--- src/rtl/mrisc_ctrl_pkg.sv ---
// mrisc_ctrl_pkg: encodings shared by the miniRISC control unit.
// Opcodes, functs, ALU codes, FSM states, fault codes and the decoder.
package mrisc_ctrl_pkg;

    localparam logic [2:0] ST_FETCH  = 3'd0;
    localparam logic [2:0] ST_DECODE = 3'd1;
    localparam logic [2:0] ST_EXEC   = 3'd2;
    localparam logic [2:0] ST_MEM    = 3'd3;
    localparam logic [2:0] ST_WB     = 3'd4;
    localparam logic [2:0] ST_HALT   = 3'd5;

    localparam logic [1:0] FAULT_NONE    = 2'd0;
    localparam logic [1:0] FAULT_ILLEGAL = 2'd1;
    localparam logic [1:0] FAULT_TIMEOUT = 2'd2;

    localparam logic [1:0] PC_SRC_SEQ = 2'd0;
    localparam logic [1:0] PC_SRC_BR  = 2'd1;
    localparam logic [1:0] PC_SRC_RS  = 2'd2;

    localparam logic [5:0] OP_RTYPE = 6'b000000;
    localparam logic [5:0] OP_ADDI  = 6'b000001;
    localparam logic [5:0] OP_COMPI = 6'b000010;
    localparam logic [5:0] OP_LW    = 6'b000100;
    localparam logic [5:0] OP_SW    = 6'b000101;
    localparam logic [5:0] OP_BR    = 6'b001000;
    localparam logic [5:0] OP_BLTZ  = 6'b001001;
    localparam logic [5:0] OP_BZ    = 6'b001010;
    localparam logic [5:0] OP_BNZ   = 6'b001011;
    localparam logic [5:0] OP_BCY   = 6'b001100;
    localparam logic [5:0] OP_BNCY  = 6'b001101;
    localparam logic [5:0] OP_JR    = 6'b001110;
    localparam logic [5:0] OP_HALT  = 6'b111111;

    localparam logic [4:0] FN_ADD  = 5'b00001;
    localparam logic [4:0] FN_COMP = 5'b00010;
    localparam logic [4:0] FN_AND  = 5'b00011;
    localparam logic [4:0] FN_XOR  = 5'b00100;
    localparam logic [4:0] FN_DIFF = 5'b00101;
    localparam logic [4:0] FN_SLL  = 5'b01000;
    localparam logic [4:0] FN_SRL  = 5'b01001;
    localparam logic [4:0] FN_SRA  = 5'b01011;
    localparam logic [4:0] FN_SLLV = 5'b01100;
    localparam logic [4:0] FN_SRLV = 5'b01101;
    localparam logic [4:0] FN_SRAV = 5'b01111;

    // Shifts are 1csa: c=shamt source, s=right, a=arithmetic.
    localparam logic [3:0] ALU_PASSA = 4'b0000;
    localparam logic [3:0] ALU_ADD   = 4'b0001;
    localparam logic [3:0] ALU_AND   = 4'b0010;
    localparam logic [3:0] ALU_XOR   = 4'b0011;
    localparam logic [3:0] ALU_DIFF  = 4'b0100;
    localparam logic [3:0] ALU_COMP  = 4'b0101;
    localparam logic [3:0] ALU_SLLV  = 4'b1000;
    localparam logic [3:0] ALU_SRLV  = 4'b1010;
    localparam logic [3:0] ALU_SRAV  = 4'b1011;
    localparam logic [3:0] ALU_SLL   = 4'b1100;
    localparam logic [3:0] ALU_SRL   = 4'b1110;
    localparam logic [3:0] ALU_SRA   = 4'b1111;

    typedef enum logic [2:0] {
        CLS_ALU,
        CLS_LOAD,
        CLS_STORE,
        CLS_BRANCH,
        CLS_JR,
        CLS_HALT,
        CLS_ILLEGAL
    } op_class_e;

    typedef struct packed {
        op_class_e  cls;
        logic [3:0] alu_code;
        logic       srcb_imm;
        logic       sets_carry;
    } dec_t;

    function automatic dec_t decode(input logic [5:0] op,
                                    input logic [4:0] funct);
        dec_t d;
        d.cls        = CLS_ILLEGAL;
        d.alu_code   = ALU_PASSA;
        d.srcb_imm   = 1'b0;
        d.sets_carry = 1'b0;
        case (op)
            OP_RTYPE: begin
                d.cls = CLS_ALU;
                case (funct)
                    FN_ADD: begin
                        d.alu_code   = ALU_ADD;
                        d.sets_carry = 1'b1;
                    end
                    FN_COMP: begin
                        d.alu_code   = ALU_COMP;
                        d.sets_carry = 1'b1;
                    end
                    FN_AND:  d.alu_code = ALU_AND;
                    FN_XOR:  d.alu_code = ALU_XOR;
                    FN_DIFF: d.alu_code = ALU_DIFF;
                    FN_SLL:  d.alu_code = ALU_SLL;
                    FN_SRL:  d.alu_code = ALU_SRL;
                    FN_SRA:  d.alu_code = ALU_SRA;
                    FN_SLLV: d.alu_code = ALU_SLLV;
                    FN_SRLV: d.alu_code = ALU_SRLV;
                    FN_SRAV: d.alu_code = ALU_SRAV;
                    default: d.cls = CLS_ILLEGAL;
                endcase
            end
            OP_ADDI: begin
                d.cls        = CLS_ALU;
                d.alu_code   = ALU_ADD;
                d.srcb_imm   = 1'b1;
                d.sets_carry = 1'b1;
            end
            OP_COMPI: begin
                d.cls        = CLS_ALU;
                d.alu_code   = ALU_COMP;
                d.srcb_imm   = 1'b1;
                d.sets_carry = 1'b1;
            end
            OP_LW: begin
                d.cls      = CLS_LOAD;
                d.alu_code = ALU_ADD;
                d.srcb_imm = 1'b1;
            end
            OP_SW: begin
                d.cls      = CLS_STORE;
                d.alu_code = ALU_ADD;
                d.srcb_imm = 1'b1;
            end
            OP_BR, OP_BLTZ, OP_BZ,
            OP_BNZ, OP_BCY, OP_BNCY: d.cls = CLS_BRANCH;
            OP_JR:   d.cls = CLS_JR;
            OP_HALT: d.cls = CLS_HALT;
            default: d.cls = CLS_ILLEGAL;
        endcase
        return d;
    endfunction

endpackage

--- src/rtl/mrisc_branch_eval.sv ---
// mrisc_branch_eval: branch/jump resolution from opcode and ALU flags.
// Purely combinational; carry_i is the carry saved by the last add/comp.
module mrisc_branch_eval
    import mrisc_ctrl_pkg::*;
(
    input  logic [5:0] op_i,
    input  logic       fzero_i,
    input  logic       fsign_i,
    input  logic       carry_i,
    output logic       taken_o
);

    // Branch condition select per opcode.
    always_comb begin
        taken_o = 1'b0;
        case (op_i)
            OP_BR:   taken_o = 1'b1;
            OP_BLTZ: taken_o = fsign_i;
            OP_BZ:   taken_o = fzero_i;
            OP_BNZ:  taken_o = !fzero_i;
            OP_BCY:  taken_o = carry_i;
            OP_BNCY: taken_o = !carry_i;
            OP_JR:   taken_o = 1'b1;
            default: taken_o = 1'b0;
        endcase
    end

endmodule

--- src/rtl/mrisc_control_fsm.sv ---
// mrisc_control_fsm: multi-cycle control unit for KGP miniRISC.
// Optional MRISC_CTRL_PERF_EN adds cyc_cnt/ret_cnt perf counters.
module mrisc_control_fsm
    import mrisc_ctrl_pkg::*;
#(
    parameter int MEM_TIMEOUT = 255,
    parameter int PERF_W      = 32
) (
    input  logic        clk,
    input  logic        rst,
    input  logic [31:0] instr,
    input  logic        imem_ack,
    input  logic        dmem_ack,
    input  logic        fzero,
    input  logic        fsign,
    input  logic        fcarry,
    input  logic        fequal,
    output logic        imem_req,
    output logic        dmem_req,
    output logic        dmem_we,
    output logic        ir_write,
    output logic        pc_write,
    output logic [1:0]  pc_src,
    output logic [3:0]  alu_code,
    output logic [4:0]  alu_shamt,
    output logic        alu_srcb_imm,
    output logic        reg_write,
    output logic        wb_sel,
    output logic        halted,
    output logic [1:0]  fault
`ifdef MRISC_CTRL_PERF_EN
    ,
    output logic [PERF_W-1:0] cyc_cnt,
    output logic [PERF_W-1:0] ret_cnt
`endif
);

    localparam int TO_W = (MEM_TIMEOUT > 2) ? $clog2(MEM_TIMEOUT) : 1;
    localparam logic [TO_W-1:0] TO_LAST =
        TO_W'((MEM_TIMEOUT > 0) ? MEM_TIMEOUT - 1 : 0);

    logic [2:0]      state_q, state_d;
    logic [5:0]      op_q, op_d;
    logic [4:0]      shamt_q, shamt_d;
    logic [4:0]      funct_q, funct_d;
    logic            carry_q, carry_d;
    logic [1:0]      fault_q, fault_d;
    logic [TO_W-1:0] to_cnt_q, to_cnt_d;

    dec_t dec;
    logic taken;
    logic req_wait;
    logic to_hit;

    // Operand fields and the flag equality bit are consumed by the datapath.
    logic unused_ok;
    assign unused_ok = ^{fequal, instr[25:16], instr[10:5], PERF_W[0]};

    assign dec = decode(op_q, funct_q);

    mrisc_branch_eval u_branch_eval (
        .op_i    (op_q),
        .fzero_i (fzero),
        .fsign_i (fsign),
        .carry_i (carry_q),
        .taken_o (taken)
    );

    assign req_wait = (state_q == ST_FETCH && !imem_ack) ||
                      (state_q == ST_MEM && !dmem_ack);
    assign to_hit   = (MEM_TIMEOUT != 0) && req_wait &&
                      (to_cnt_q == TO_LAST);

    // Next-state, IR capture, carry and fault/timeout bookkeeping.
    always_comb begin
        state_d  = state_q;
        op_d     = op_q;
        shamt_d  = shamt_q;
        funct_d  = funct_q;
        carry_d  = carry_q;
        fault_d  = fault_q;
        to_cnt_d = '0;
        case (state_q)
            ST_FETCH: begin
                if (imem_ack) begin
                    op_d    = instr[31:26];
                    shamt_d = instr[15:11];
                    funct_d = instr[4:0];
                    state_d = ST_DECODE;
                end
            end
            ST_DECODE: begin
                if (dec.cls == CLS_ILLEGAL) begin
                    state_d = ST_HALT;
                    fault_d = FAULT_ILLEGAL;
                end else begin
                    state_d = ST_EXEC;
                end
            end
            ST_EXEC: begin
                if (dec.sets_carry) carry_d = fcarry;
                case (dec.cls)
                    CLS_ALU:   state_d = ST_WB;
                    CLS_LOAD:  state_d = ST_MEM;
                    CLS_STORE: state_d = ST_MEM;
                    CLS_HALT:  state_d = ST_HALT;
                    default:   state_d = ST_FETCH;
                endcase
            end
            ST_MEM: begin
                if (dmem_ack) begin
                    state_d = (dec.cls == CLS_LOAD) ? ST_WB : ST_FETCH;
                end
            end
            ST_WB:   state_d = ST_FETCH;
            ST_HALT: state_d = ST_HALT;
            default: state_d = ST_FETCH;
        endcase
        if (req_wait) to_cnt_d = to_cnt_q + 1'b1;
        if (to_hit) begin
            state_d  = ST_HALT;
            fault_d  = FAULT_TIMEOUT;
            to_cnt_d = '0;
        end
    end

    // Control state registers with synchronous reset.
    always_ff @(posedge clk) begin
        if (rst) begin
            state_q  <= ST_FETCH;
            op_q     <= '0;
            shamt_q  <= '0;
            funct_q  <= '0;
            carry_q  <= 1'b0;
            fault_q  <= FAULT_NONE;
            to_cnt_q <= '0;
        end else begin
            state_q  <= state_d;
            op_q     <= op_d;
            shamt_q  <= shamt_d;
            funct_q  <= funct_d;
            carry_q  <= carry_d;
            fault_q  <= fault_d;
            to_cnt_q <= to_cnt_d;
        end
    end

    // Datapath controls from state and IR. The only input-qualified
    // strobes are the fetch-accept enables, which must coincide with the
    // cycle in which instr is valid, and taken branches, which resolve
    // on the same-cycle ALU flags.
    always_comb begin
        imem_req     = 1'b0;
        dmem_req     = 1'b0;
        dmem_we      = 1'b0;
        ir_write     = 1'b0;
        pc_write     = 1'b0;
        pc_src       = PC_SRC_SEQ;
        alu_code     = ALU_PASSA;
        alu_shamt    = '0;
        alu_srcb_imm = 1'b0;
        reg_write    = 1'b0;
        wb_sel       = 1'b0;
        if (!rst) begin
            case (state_q)
                ST_FETCH: begin
                    imem_req = 1'b1;
                    ir_write = imem_ack;
                    pc_write = imem_ack;
                end
                ST_EXEC: begin
                    alu_code     = dec.alu_code;
                    alu_shamt    = shamt_q;
                    alu_srcb_imm = dec.srcb_imm;
                    if ((dec.cls == CLS_BRANCH || dec.cls == CLS_JR)
                        && taken) begin
                        pc_write = 1'b1;
                        pc_src   = (dec.cls == CLS_JR) ? PC_SRC_RS
                                                       : PC_SRC_BR;
                    end
                end
                ST_MEM: begin
                    dmem_req = 1'b1;
                    dmem_we  = (dec.cls == CLS_STORE);
                end
                ST_WB: begin
                    reg_write = 1'b1;
                    wb_sel    = (dec.cls == CLS_LOAD);
                end
                default: ;
            endcase
        end
    end

    assign halted = (state_q == ST_HALT);
    assign fault  = fault_q;

`ifdef MRISC_CTRL_PERF_EN
    logic [PERF_W-1:0] cyc_cnt_q;
    logic [PERF_W-1:0] ret_cnt_q;

    // Free-running cycle and retirement counters, wrapping naturally.
    always_ff @(posedge clk) begin
        if (rst) begin
            cyc_cnt_q <= '0;
            ret_cnt_q <= '0;
        end else begin
            if (state_q != ST_HALT) cyc_cnt_q <= cyc_cnt_q + 1'b1;
            if (state_d == ST_FETCH && state_q != ST_FETCH) begin
                ret_cnt_q <= ret_cnt_q + 1'b1;
            end
        end
    end

    assign cyc_cnt = cyc_cnt_q;
    assign ret_cnt = ret_cnt_q;
`endif

endmodule

--- config.mk ---
export PLATFORM = ihp-sg13g2
export DESIGN_NAME = mrisc_control_fsm
export DESIGN_NICKNAME = d
export VERILOG_FILES = /design/src/rtl/mrisc_ctrl_pkg.sv /design/src/rtl/mrisc_branch_eval.sv /design/src/rtl/mrisc_control_fsm.sv
export SDC_FILE = /design/constraint.sdc
export NUM_CORES = 1
export LEC_CHECK = 0
export ABC_AREA = 0
export BUFFER_PORTS_ARGS = -buffer_cell sg13g2_buf_2
export CORE_MARGIN = 17
export CORE_UTILIZATION = 35
export DETAILED_ROUTE_END_ITERATION = 16
export PLACE_DENSITY = 0.6
export SLEW_MARGIN = 0
export SYNTH_ARGS = -nofsm -noshare
export SYNTH_HDL_FRONTEND = slang
export SYNTH_SLANG_ARGS = --single-unit
export TNS_END_PERCENT = 30
--- constraint.sdc ---
create_clock -name clk -period 3.3 [get_ports clk]
set_input_delay 0.66 -clock clk [delete_from_list [all_inputs] [get_ports clk]]
set_output_delay 0.66 -clock clk [all_outputs]
set_load 0.02 [all_outputs]
==> results of run 1 <==
-- worst min-delay path: stages, from the launching register on --
cell	delay, ps
dfrbpq_1	180
inv_1	30
a21oi_1	50
-- sequential cells by signal (all words and copies together) (netlist names) --
register	count
op_q	6
state_q	3
fault	2
carry_q	1
funct_q	5
shamt_q	5
to_cnt_q	8
-- power by group through the flow --
| stage | logic, mW | clock network (mW) | registers, mW |
|---|---|---|---|
| after floorplan | 0.308 | 0 | 0.611 |
| after global placement | 0.387 | 0 | 0.628 |
| after detailed placement | 0.389 | 0 | 0.630 |
| after CTS | 0.390 | 0.196 | 0.624 |
| after global routing | 0.435 | 0.211 | 0.632 |
| final | 0.389 | 0.188 | 0.623 |
-- final timing paths --
kind | start | endpoint | cells past startpoint
setup reg to reg | op_q[1]$_SDFFE_PP0P_ | state_q[1]$_SDFFE_PP0P_ | 6
setup / recovery | rst | alu_code[0] | 7
hold reg to reg | fault[0]$_SDFFE_PP0P_ | fault[0]$_SDFFE_PP0P_ | 2
hold / removal | fault[0]$_SDFFE_PP0P_ | fault[0]$_SDFFE_PP0P_ | 2
-- cell type report --
| type | count | share of cell area |
|---|---|---|
| timing repair buffer | 61 | 0.122 |
| inverter | 11 | 0.0140 |
| clock buffer | 9 | 0.0305 |
| clock inverter | 2 | 0.00254 |
| sequential | 30 | 0.343 |
| multi-input combinational | 202 | 0.437 |
| tie | 30 | 0.0508 |
-- synthesized netlist by cell type (6+ instances only) --
cell	n	area [um2]
and2_1	12	109
nand2b_1	9	81.6
a221oi_1	6	87.1
xnor2_1	7	102
a21oi_1	33	299
or2_1	8	72.6
inv_1	11	59.9
dfrbpq_1	30	1470
o21ai_1	10	90.7
nor2_1	24	174
buf_1	9	65.3
nor3_1	12	109
buf_2	6	54.4
nand2_1	46	334
-- cell families after synthesis --
| logic type | share of synthesized area |
|---|---|
| buffers and inverters | 0.0572 |
| AO/OA/AOI/OAI | 0.148 |
| AND/OR/NAND/NOR | 0.338 |
| other | 0.00204 |
| flip-flops | 0.414 |
| XOR/XNOR | 0.0409 |
-- metrics by stage --
step / area, um2 / total power, mW
floorplan: 3760 / 0.918
global placement: 4140 / 1.01
detailed placement: 4140 / 1.02
CTS: 4280 / 1.21
global route: 4280 / 1.28
finish: 4280 / 1.20
-- layer usage --
metal | vias to the layer above | track usage | part of all wire
Metal4 | 0 | 0 | 0.0010
Metal1 | 1038 | - | -
Metal3 | 4 | 0.0892 | 0.45
Metal2 | 769 | 0.129 | 0.55
Metal5 | - | 0 | 0
==> metrics.txt, run 1 <==
status=finished clean; initial drt markers=52; share of cells above drive strength 1=0.157; CP bufs+invs=3; dpl hpwl=5480 um; Remaining Overflow, GRT=0; prevailing post-synth register cell=dfrbpq_1; Root Buffer=buf_4; ant diodes=0; Finished Layout Cells=345; Tmin final=2310 ps; routed length per instance=19.9 um; worst path required time=2640 ps; register area=0.00147 mm2; sw frac=0.303; dpl cells=334; TNS Setup=0 ps; routed wl Metal3=3110 um; IR drop worst, VDD=2730 uV; Cell variety after synth=29; critical path's slowest cell=or4_1; TritonRoute pass-1 iters=4; Die Y=135 um; FILL cells=673; post-route antenna net violation count=0; area grow syn2layout=20.6%; Logic pwr share=0.324; Internal Power=0.836 mW; Vias/cell=5.25; chip width=135 um; vias in the first global route=1870; die area=0.0181 mm2; Post-Syn Area=0.00355 mm2; RSZ-0062 raised after global routing=false; period utilization=0.700; Core ar.=0.00986 mm2; setup violators final=0; family with the most delay on the worst path=simple AND/OR/NAND/NOR gates; Switch Pwr=0.363 mW; final setup slack of the worst path=989 ps; crit path DAT=1650 ps; Clock power frac=0.156; fin. max-slew vios=0; max cap viols=0; Pwr Density=280 mW/mm2; sequential share of power=0.519; area of the multi-input gates=0.00187 mm2; Tightest Pin Transition=350 ps; Seq/Total Area, Yosys=0.414; initial antenna violation count=0; CTS Hold Bufs=0; WL Metal2=3750 um; Via Count=1811; DRC viols=0; CP startpoint kind=input port; initial core utilization=0.360; clock latency on the worst-skew pair=220 ps; Final Hold Fails=0; TritonCTS clock tree=built; Post-CTS Setup Inserts=0; IO Count=62; Leak=351 nW; H-tree level count=3; Fin Hold WS=294 ps; first-pass GRT wire length=10900 um; worst-path maximum fanout=8; most frequent cells in the layout=nand2_1 (46), buf_2 (44), a21oi_1 (33), dfrbpq_1 (30), tiehi (30); max-fanout violation count=0; port buffer count=44; RD Place Congestion=0.473; TritonCTS Buffers=9; most used cell, CP=buf_2; clk sink count=30; CTS-repair resized insts=0; crit path cell chain=buf_2 > buf_1 > nand3b_1 > or4_1 > a21oi_1 > or2_1 > buf_2; Post-Route Utilization=0.434; Clock transition at path regs=30 ps; Setup WS pre-CTS=972 ps; Post-Syn Instances=260; WS Path Type=input port to primary output; row count=26; Max clock buf depth=2; GR Util All Layers=0.0536; Worst Hold Class=register to register; commonest non-fill, non-tap cell in the layout=nand2_1; Routed WL=6870 um; largest net degree at the start of global routing=9; skew final=2.77 ps; Yosys warnings=1; final net count=385; reg2reg setup slack=1850 ps; synthesized flop and latch total=30; relative slew slack=0.860; Mean Syn Cell Area=13.7 um2; Critical Path Max Stage Delay=280 ps; Metal4 Wirelength=7 um; Tap Count=0; CP Capture Type=primary output; FMAX=433 MHz
Note: power is estimated with default switching activity, not from simulation.
==> run 2: changes to the inputs <==
==> constraint.sdc (replaced) <==
create_clock -name clk -period 2.2 [get_ports clk]
set_input_delay 0.44 -clock clk [delete_from_list [all_inputs] [get_ports clk]]
set_output_delay 0.44 -clock clk [all_outputs]
set_load 0.02 [all_outputs]
==> run 2 against run 1 <==
Effect of this change: die area unchanged; clock power increased by 50%; combinational power up 49%; global-route usage increased by 0.096 points; critical path type is now register to primary output; critical endpoint is now pc_src[0].
==> metrics.txt, run 2 (synthesized netlist as in run 1, its figures left out) <==
Largest register FFs=8 (unchanged); Final Hold Fails=0 (unchanged); worst-path maximum fanout=8 (unchanged); max cap viols=0 (unchanged); commonest non-fill, non-tap cell in the layout=nand2_1; Largest regs=to_cnt_q x8, op_q x6; period utilization=0.806; Remaining Overflow, GRT=0 (unchanged); relative slew slack=0.861 (about the same); WS Path Type=register to primary output; vias in the first global route=1964 (+5.0%); port buffer count=44 (unchanged); H-tree level count=3 (unchanged); Metal4 Wirelength=82 um (+1100%); CP startpoint kind=register; Tmin final=1770 ps; DR top layer=Metal4; setup violators final=0 (unchanged); clk sink count=30 (unchanged); Vias/cell=5.34 (+1.8%); DRC viols=0 (unchanged); TritonCTS clock tree=built; area grow syn2layout=20.8%; TritonCTS Buffers=9 (unchanged); Core ar.=0.00986 mm2 (unchanged); IO Count=62 (unchanged); skew final=5.25 ps (+2.48 ps); Leak=355 nW (+0.93%); WL Metal2=3630 um (-3.2%); dpl cell area=0.00415 mm2 (+0.18%); Clock transition at path regs=40 ps (about the same); max-fanout violation count=0 (unchanged); Non-Filler Cell Area, Final=0.00429 mm2 (+0.17%); FMAX=564 MHz; Die Y=135 um (unchanged); crit path DAT=1330 ps (-320 ps); initial antenna violation count=0 (unchanged); die area=0.0181 mm2 (unchanged); CTS-repair resized insts=0 (unchanged); IR drop worst, VDD=8880 uV (+220%); row count=26 (unchanged); Tap Count=0 (unchanged); GR Util All Layers=0.0545 (+0.000961); Post-CTS Setup Inserts=0 (unchanged); Root Buffer=buf_4; total power draw=1.80 mW (+50%); Fin Hold WS=296 ps (+2.03 ps); final net count=386 (+0.26%); RD Place Congestion=0.473 (+0.13%); Max clock buf depth=2 (unchanged); Biggest register=to_cnt_q; routed wl Metal3=3110 um (about the same); ant diodes=0 (unchanged); most frequent cells in the layout=nand2_1 (46), buf_2 (44), a21oi_1 (33), dfrbpq_1 (30), tiehi (30); Pwr Density=419 mW/mm2 (+49%); initial drt markers=80 (+54%); CTS Hold Bufs=0 (unchanged); share of cells above drive strength 1=0.156 (-0.000452); Worst Hold Class=register to register; fin. max-slew vios=0 (unchanged); Routed WL=6820 um (-0.66%); post-route antenna net violation count=0 (unchanged); TNS Setup=0 ps (unchanged); routed length per instance=19.7 um (-0.94%); initial core utilization=0.360 (unchanged); status=finished clean; CP Capture Type=primary output; chip width=135 um (unchanged); worst path required time=1760 ps (-880 ps); Tightest Pin Transition=349 ps (-1.05 ps); dpl hpwl=5470 um (-0.14%); largest net degree at the start of global routing=9 (unchanged); clock latency on the worst-skew pair=220 ps (about the same); RSZ-0062 raised after global routing=false; Via Count=1849 (+2.1%); TritonRoute pass-1 iters=4 (unchanged); first-pass GRT wire length=11100 um (+2.4%)
==> run 2: changes by cell type in the layout (fill, tap and decap cells not counted), sizes merged <==
| cell | before | now |
|---|---|---|
| buf | 70 | 71 |
==> run 2: power by group <==
group | total (mW) | internal (mW) | switching [mW]
combinational | 0.580 | 0.233 | 0.346
sequential | 0.934 | 0.869 | 0.0645
clock | 0.282 | 0.152 | 0.130
total | 1.80 | 1.25 | 0.541
==> run 2: cell type report <==
type                            instances  area [um2]
Multi-Input combinational cell        202        1870
Tie cell                               30         218
Clock buffer                            9         131
Inverter                               11        59.9
Clock inverter                          2        10.9
Fill cell                             660        5570
Timing Repair Buffer                   62         530
Sequential cell                        30        1470
==> run 2: critical path, cell delays in order (launching register included) <==
cell,delay [ps]
dfrbpq_1,240
buf_1,180
nand2b_1,120
nor2_1,40
nor3_1,80
a21oi_1,50
nor4_1,170
and2_1,130
buf_2,100
==> run 2: path summary, 6_finish.rpt <==
check,from,endpoint,slack [ps],cells past startpoint
setup / recovery,op_q[1]$_SDFFE_PP0P_,pc_src[0],430,8
setup reg to reg,op_q[1]$_SDFFE_PP0P_,state_q[1]$_SDFFE_PP0P_,720,6
hold reg to reg,fault[0]$_SDFFE_PP0P_,fault[0]$_SDFFE_PP0P_,300,2
hold / removal,fault[0]$_SDFFE_PP0P_,fault[0]$_SDFFE_PP0P_,300,2
==> run 2: through the flow <==
step / setup WS (ps) / std cells / utilization
2_1_floorplan: 512 / 289 / -
3_3_place_gp: 464 / 335 / 0.421
3_5_place_dp: 481 / 335 / 0.421
4_1_cts: 407 / 346 / 0.435
5_1_grt: 222 / 346 / 0.435
6_report: 428 / 346 / 0.435
==> run 2: routing by layer <==
layer / vias to the layer above / GRT usage
Metal1: 1036 / -
Metal2: 802 / 0.136
Metal5: - / 0
Metal4: 0 / 0
Metal3: 11 / 0.0874
==> run 3: changes to the inputs <==
--- a/config.mk
+++ b/config.mk
@@ -10,7 +10,7 @@
 export CORE_MARGIN = 17
 export CORE_UTILIZATION = 35
 export DETAILED_ROUTE_END_ITERATION = 16
-export PLACE_DENSITY = 0.6
+export PLACE_DENSITY = 0.62
 export SLEW_MARGIN = 0
 export SYNTH_ARGS = -nofsm -noshare
 export SYNTH_HDL_FRONTEND = slang
==> constraint.sdc (replaced) <==
create_clock -name clk -period 1.43 [get_ports clk]
set_input_delay 0.286 -clock clk [delete_from_list [all_inputs] [get_ports clk]]
set_output_delay 0.286 -clock clk [all_outputs]
set_load 0.02 [all_outputs]
==> run 3 against run 2 <==
Effect of this change: clock skew hardly changed; flip-flop and latch count unchanged; count of clock-buffer cells in the layout is the same; register-to-register slack lost 530 ps; via count up 4.4%; first-iteration DRC count down 23%; largest cell class unchanged; routed wire length rose by 6.8%; the flow now finishes with violations (setup timing).
==> metrics.txt, run 3 (synthesized netlist as in run 1, its figures left out) <==
status=complete, but fails checks; violated checks=setup timing; Die Y=135 um (unchanged); Leak=342 nW (-3.4%); Setup WS pre-CTS=69.0 ps (-412 ps); Biggest register=to_cnt_q; crit path DAT=1160 ps (-170 ps); RSZ-0062 raised after global routing=true; chip width=135 um (unchanged); Clock transition at path regs=40 ps (about the same); Tap Count=0 (unchanged); register area=0.00148 mm2 (+0.74%); Tmin final=1440 ps; RD Place Congestion=0.499 (+5.5%); final net count=402 (+4.1%); commonest non-fill, non-tap cell in the layout=buf_2; relative slew slack=0.919 (+0.0586); area of the multi-input gates=0.00194 mm2 (+3.5%); share of cells above drive strength 1=0.243 (+0.0870); Largest register FFs=8 (unchanged); Vias/cell=5.33 (-0.18%); initial core utilization=0.360 (unchanged); skew final=5.14 ps (-0.113 ps); IR drop worst, VDD=3600 uV (-59%); dpl hpwl=5750 um (+5.0%); FMAX=694 MHz; initial drt markers=62 (-23%); row count=26 (unchanged); Metal4 Wirelength=82 um (unchanged); max-fanout violation count=0 (unchanged); area grow syn2layout=29.1%; Tightest Pin Transition=202 ps (-147 ps); TritonCTS Buffers=9 (unchanged); Largest regs=to_cnt_q x8, op_q x6; setup violators final=1 (+1); Remaining Overflow, GRT=0 (unchanged); first-pass GRT wire length=12000 um (+7.5%); worst path required time=1140 ps (-620 ps); final setup slack of the worst path=-11.0 ps (-439 ps); Pwr Density=645 mW/mm2 (+54%); CP startpoint kind=register; max cap viols=0 (unchanged); post-route antenna net violation count=0 (unchanged); worst-path maximum fanout=6 (-2); GR Util All Layers=0.0590 (+0.00452); CTS Hold Bufs=0 (unchanged); period utilization=1.01; TNS Setup=-11.0 ps (-11.0 ps); TritonRoute pass-1 iters=4 (unchanged); CP Capture Type=primary output; Max clock buf depth=2 (unchanged); WS Path Type=register to primary output; H-tree level count=3 (unchanged); initial antenna violation count=0 (unchanged); port buffer count=44 (unchanged); IO Count=62 (unchanged); fin. max-slew vios=0 (unchanged); ant diodes=0 (unchanged); Root Buffer=buf_4; most frequent cells in the layout=buf_2 (50), nand2_1 (45), a21oi_1 (32), tiehi (30), dfrbpq_1 (24); clock latency on the worst-skew pair=220 ps (about the same); largest net degree at the start of global routing=9 (unchanged); Final Hold Fails=0 (unchanged); Routed WL=7280 um (+6.8%); die area=0.0181 mm2 (unchanged); TritonCTS clock tree=built; routed wl Metal3=3220 um (+3.7%); Via Count=1931 (+4.4%); vias in the first global route=2079 (+5.9%); WL Metal2=3970 um (+9.2%); Core ar.=0.00986 mm2 (unchanged); Worst Hold Class=input port to register; clk sink count=30 (unchanged); FILL cells=634 (-3.9%); routed length per instance=20.1 um (+2.0%); Post-Route Utilization=0.465 (+0.0300); DRC viols=0 (unchanged)
run 3: cell types whose count changed in the layout (fill, tap and decap cells not counted), sizes merged:
cell,previous run,this run
buf,71,87
run 3: critical path: stages, from the launching register on:
cell,delay (ps)
dfrbpq_2,220
or2_1,130
a221oi_1,130
a21oi_1,100
nor4_2,150
and2_1,120
buf_2,100
run 3: repair_timing:
action / CTS / global route
setup buffers: 2 / 2
setup endpoints to repair: 14 / 16
resized for setup: 16 / 17
pin swaps: 4 / 4
run 3: final timing paths:
check                                from                      end  slack [ps]  cells after the start
setup / recovery     op_q[2]$_SDFFE_PP0P_                pc_src[0]         -10                      6
setup reg to reg     op_q[2]$_SDFFE_PP0P_  state_q[1]$_SDFFE_PP0P_         190                      6
hold / removal                     fcarry     carry_q$_SDFFE_PP0P_         230                      3
hold reg to reg   shamt_q[4]$_SDFFE_PP0P_  shamt_q[4]$_SDFFE_PP0P_         300                      2
run 3: area by class of cell:
cell class	count	share of cell area
multi-input cells	202	0.422
flip-flops and latches	30	0.323
repair buffers	78	0.162
tie cells	30	0.0475
clock buffers	9	0.0285
inverters	11	0.0142
clock inverters	2	0.00237
run 3: layer usage:
layer,global-route usage,part of all wire
Metal5,0,0.0014
Metal2,0.148,0.54
Metal4,0,0.011
Metal3,0.0939,0.44
run 3: power breakdown:
group	internal, mW	switching [mW]	total [mW]
registers	1.34	0.0903	1.43
logic	0.488	0.598	1.09
clock network	0.234	0.202	0.436
run 3: stage by stage:
step           std cells  total power [mW]  hold WS (ps)  area [um2]
2_1_floorplan        289              2.12           277        3760
3_3_place_gp         347              2.41           279        4260
3_5_place_dp         347              2.42           288        4260
4_1_cts              360              2.92           217        4500
5_1_grt              362              3.17           212        4580
6_report             362              2.96           232        4580
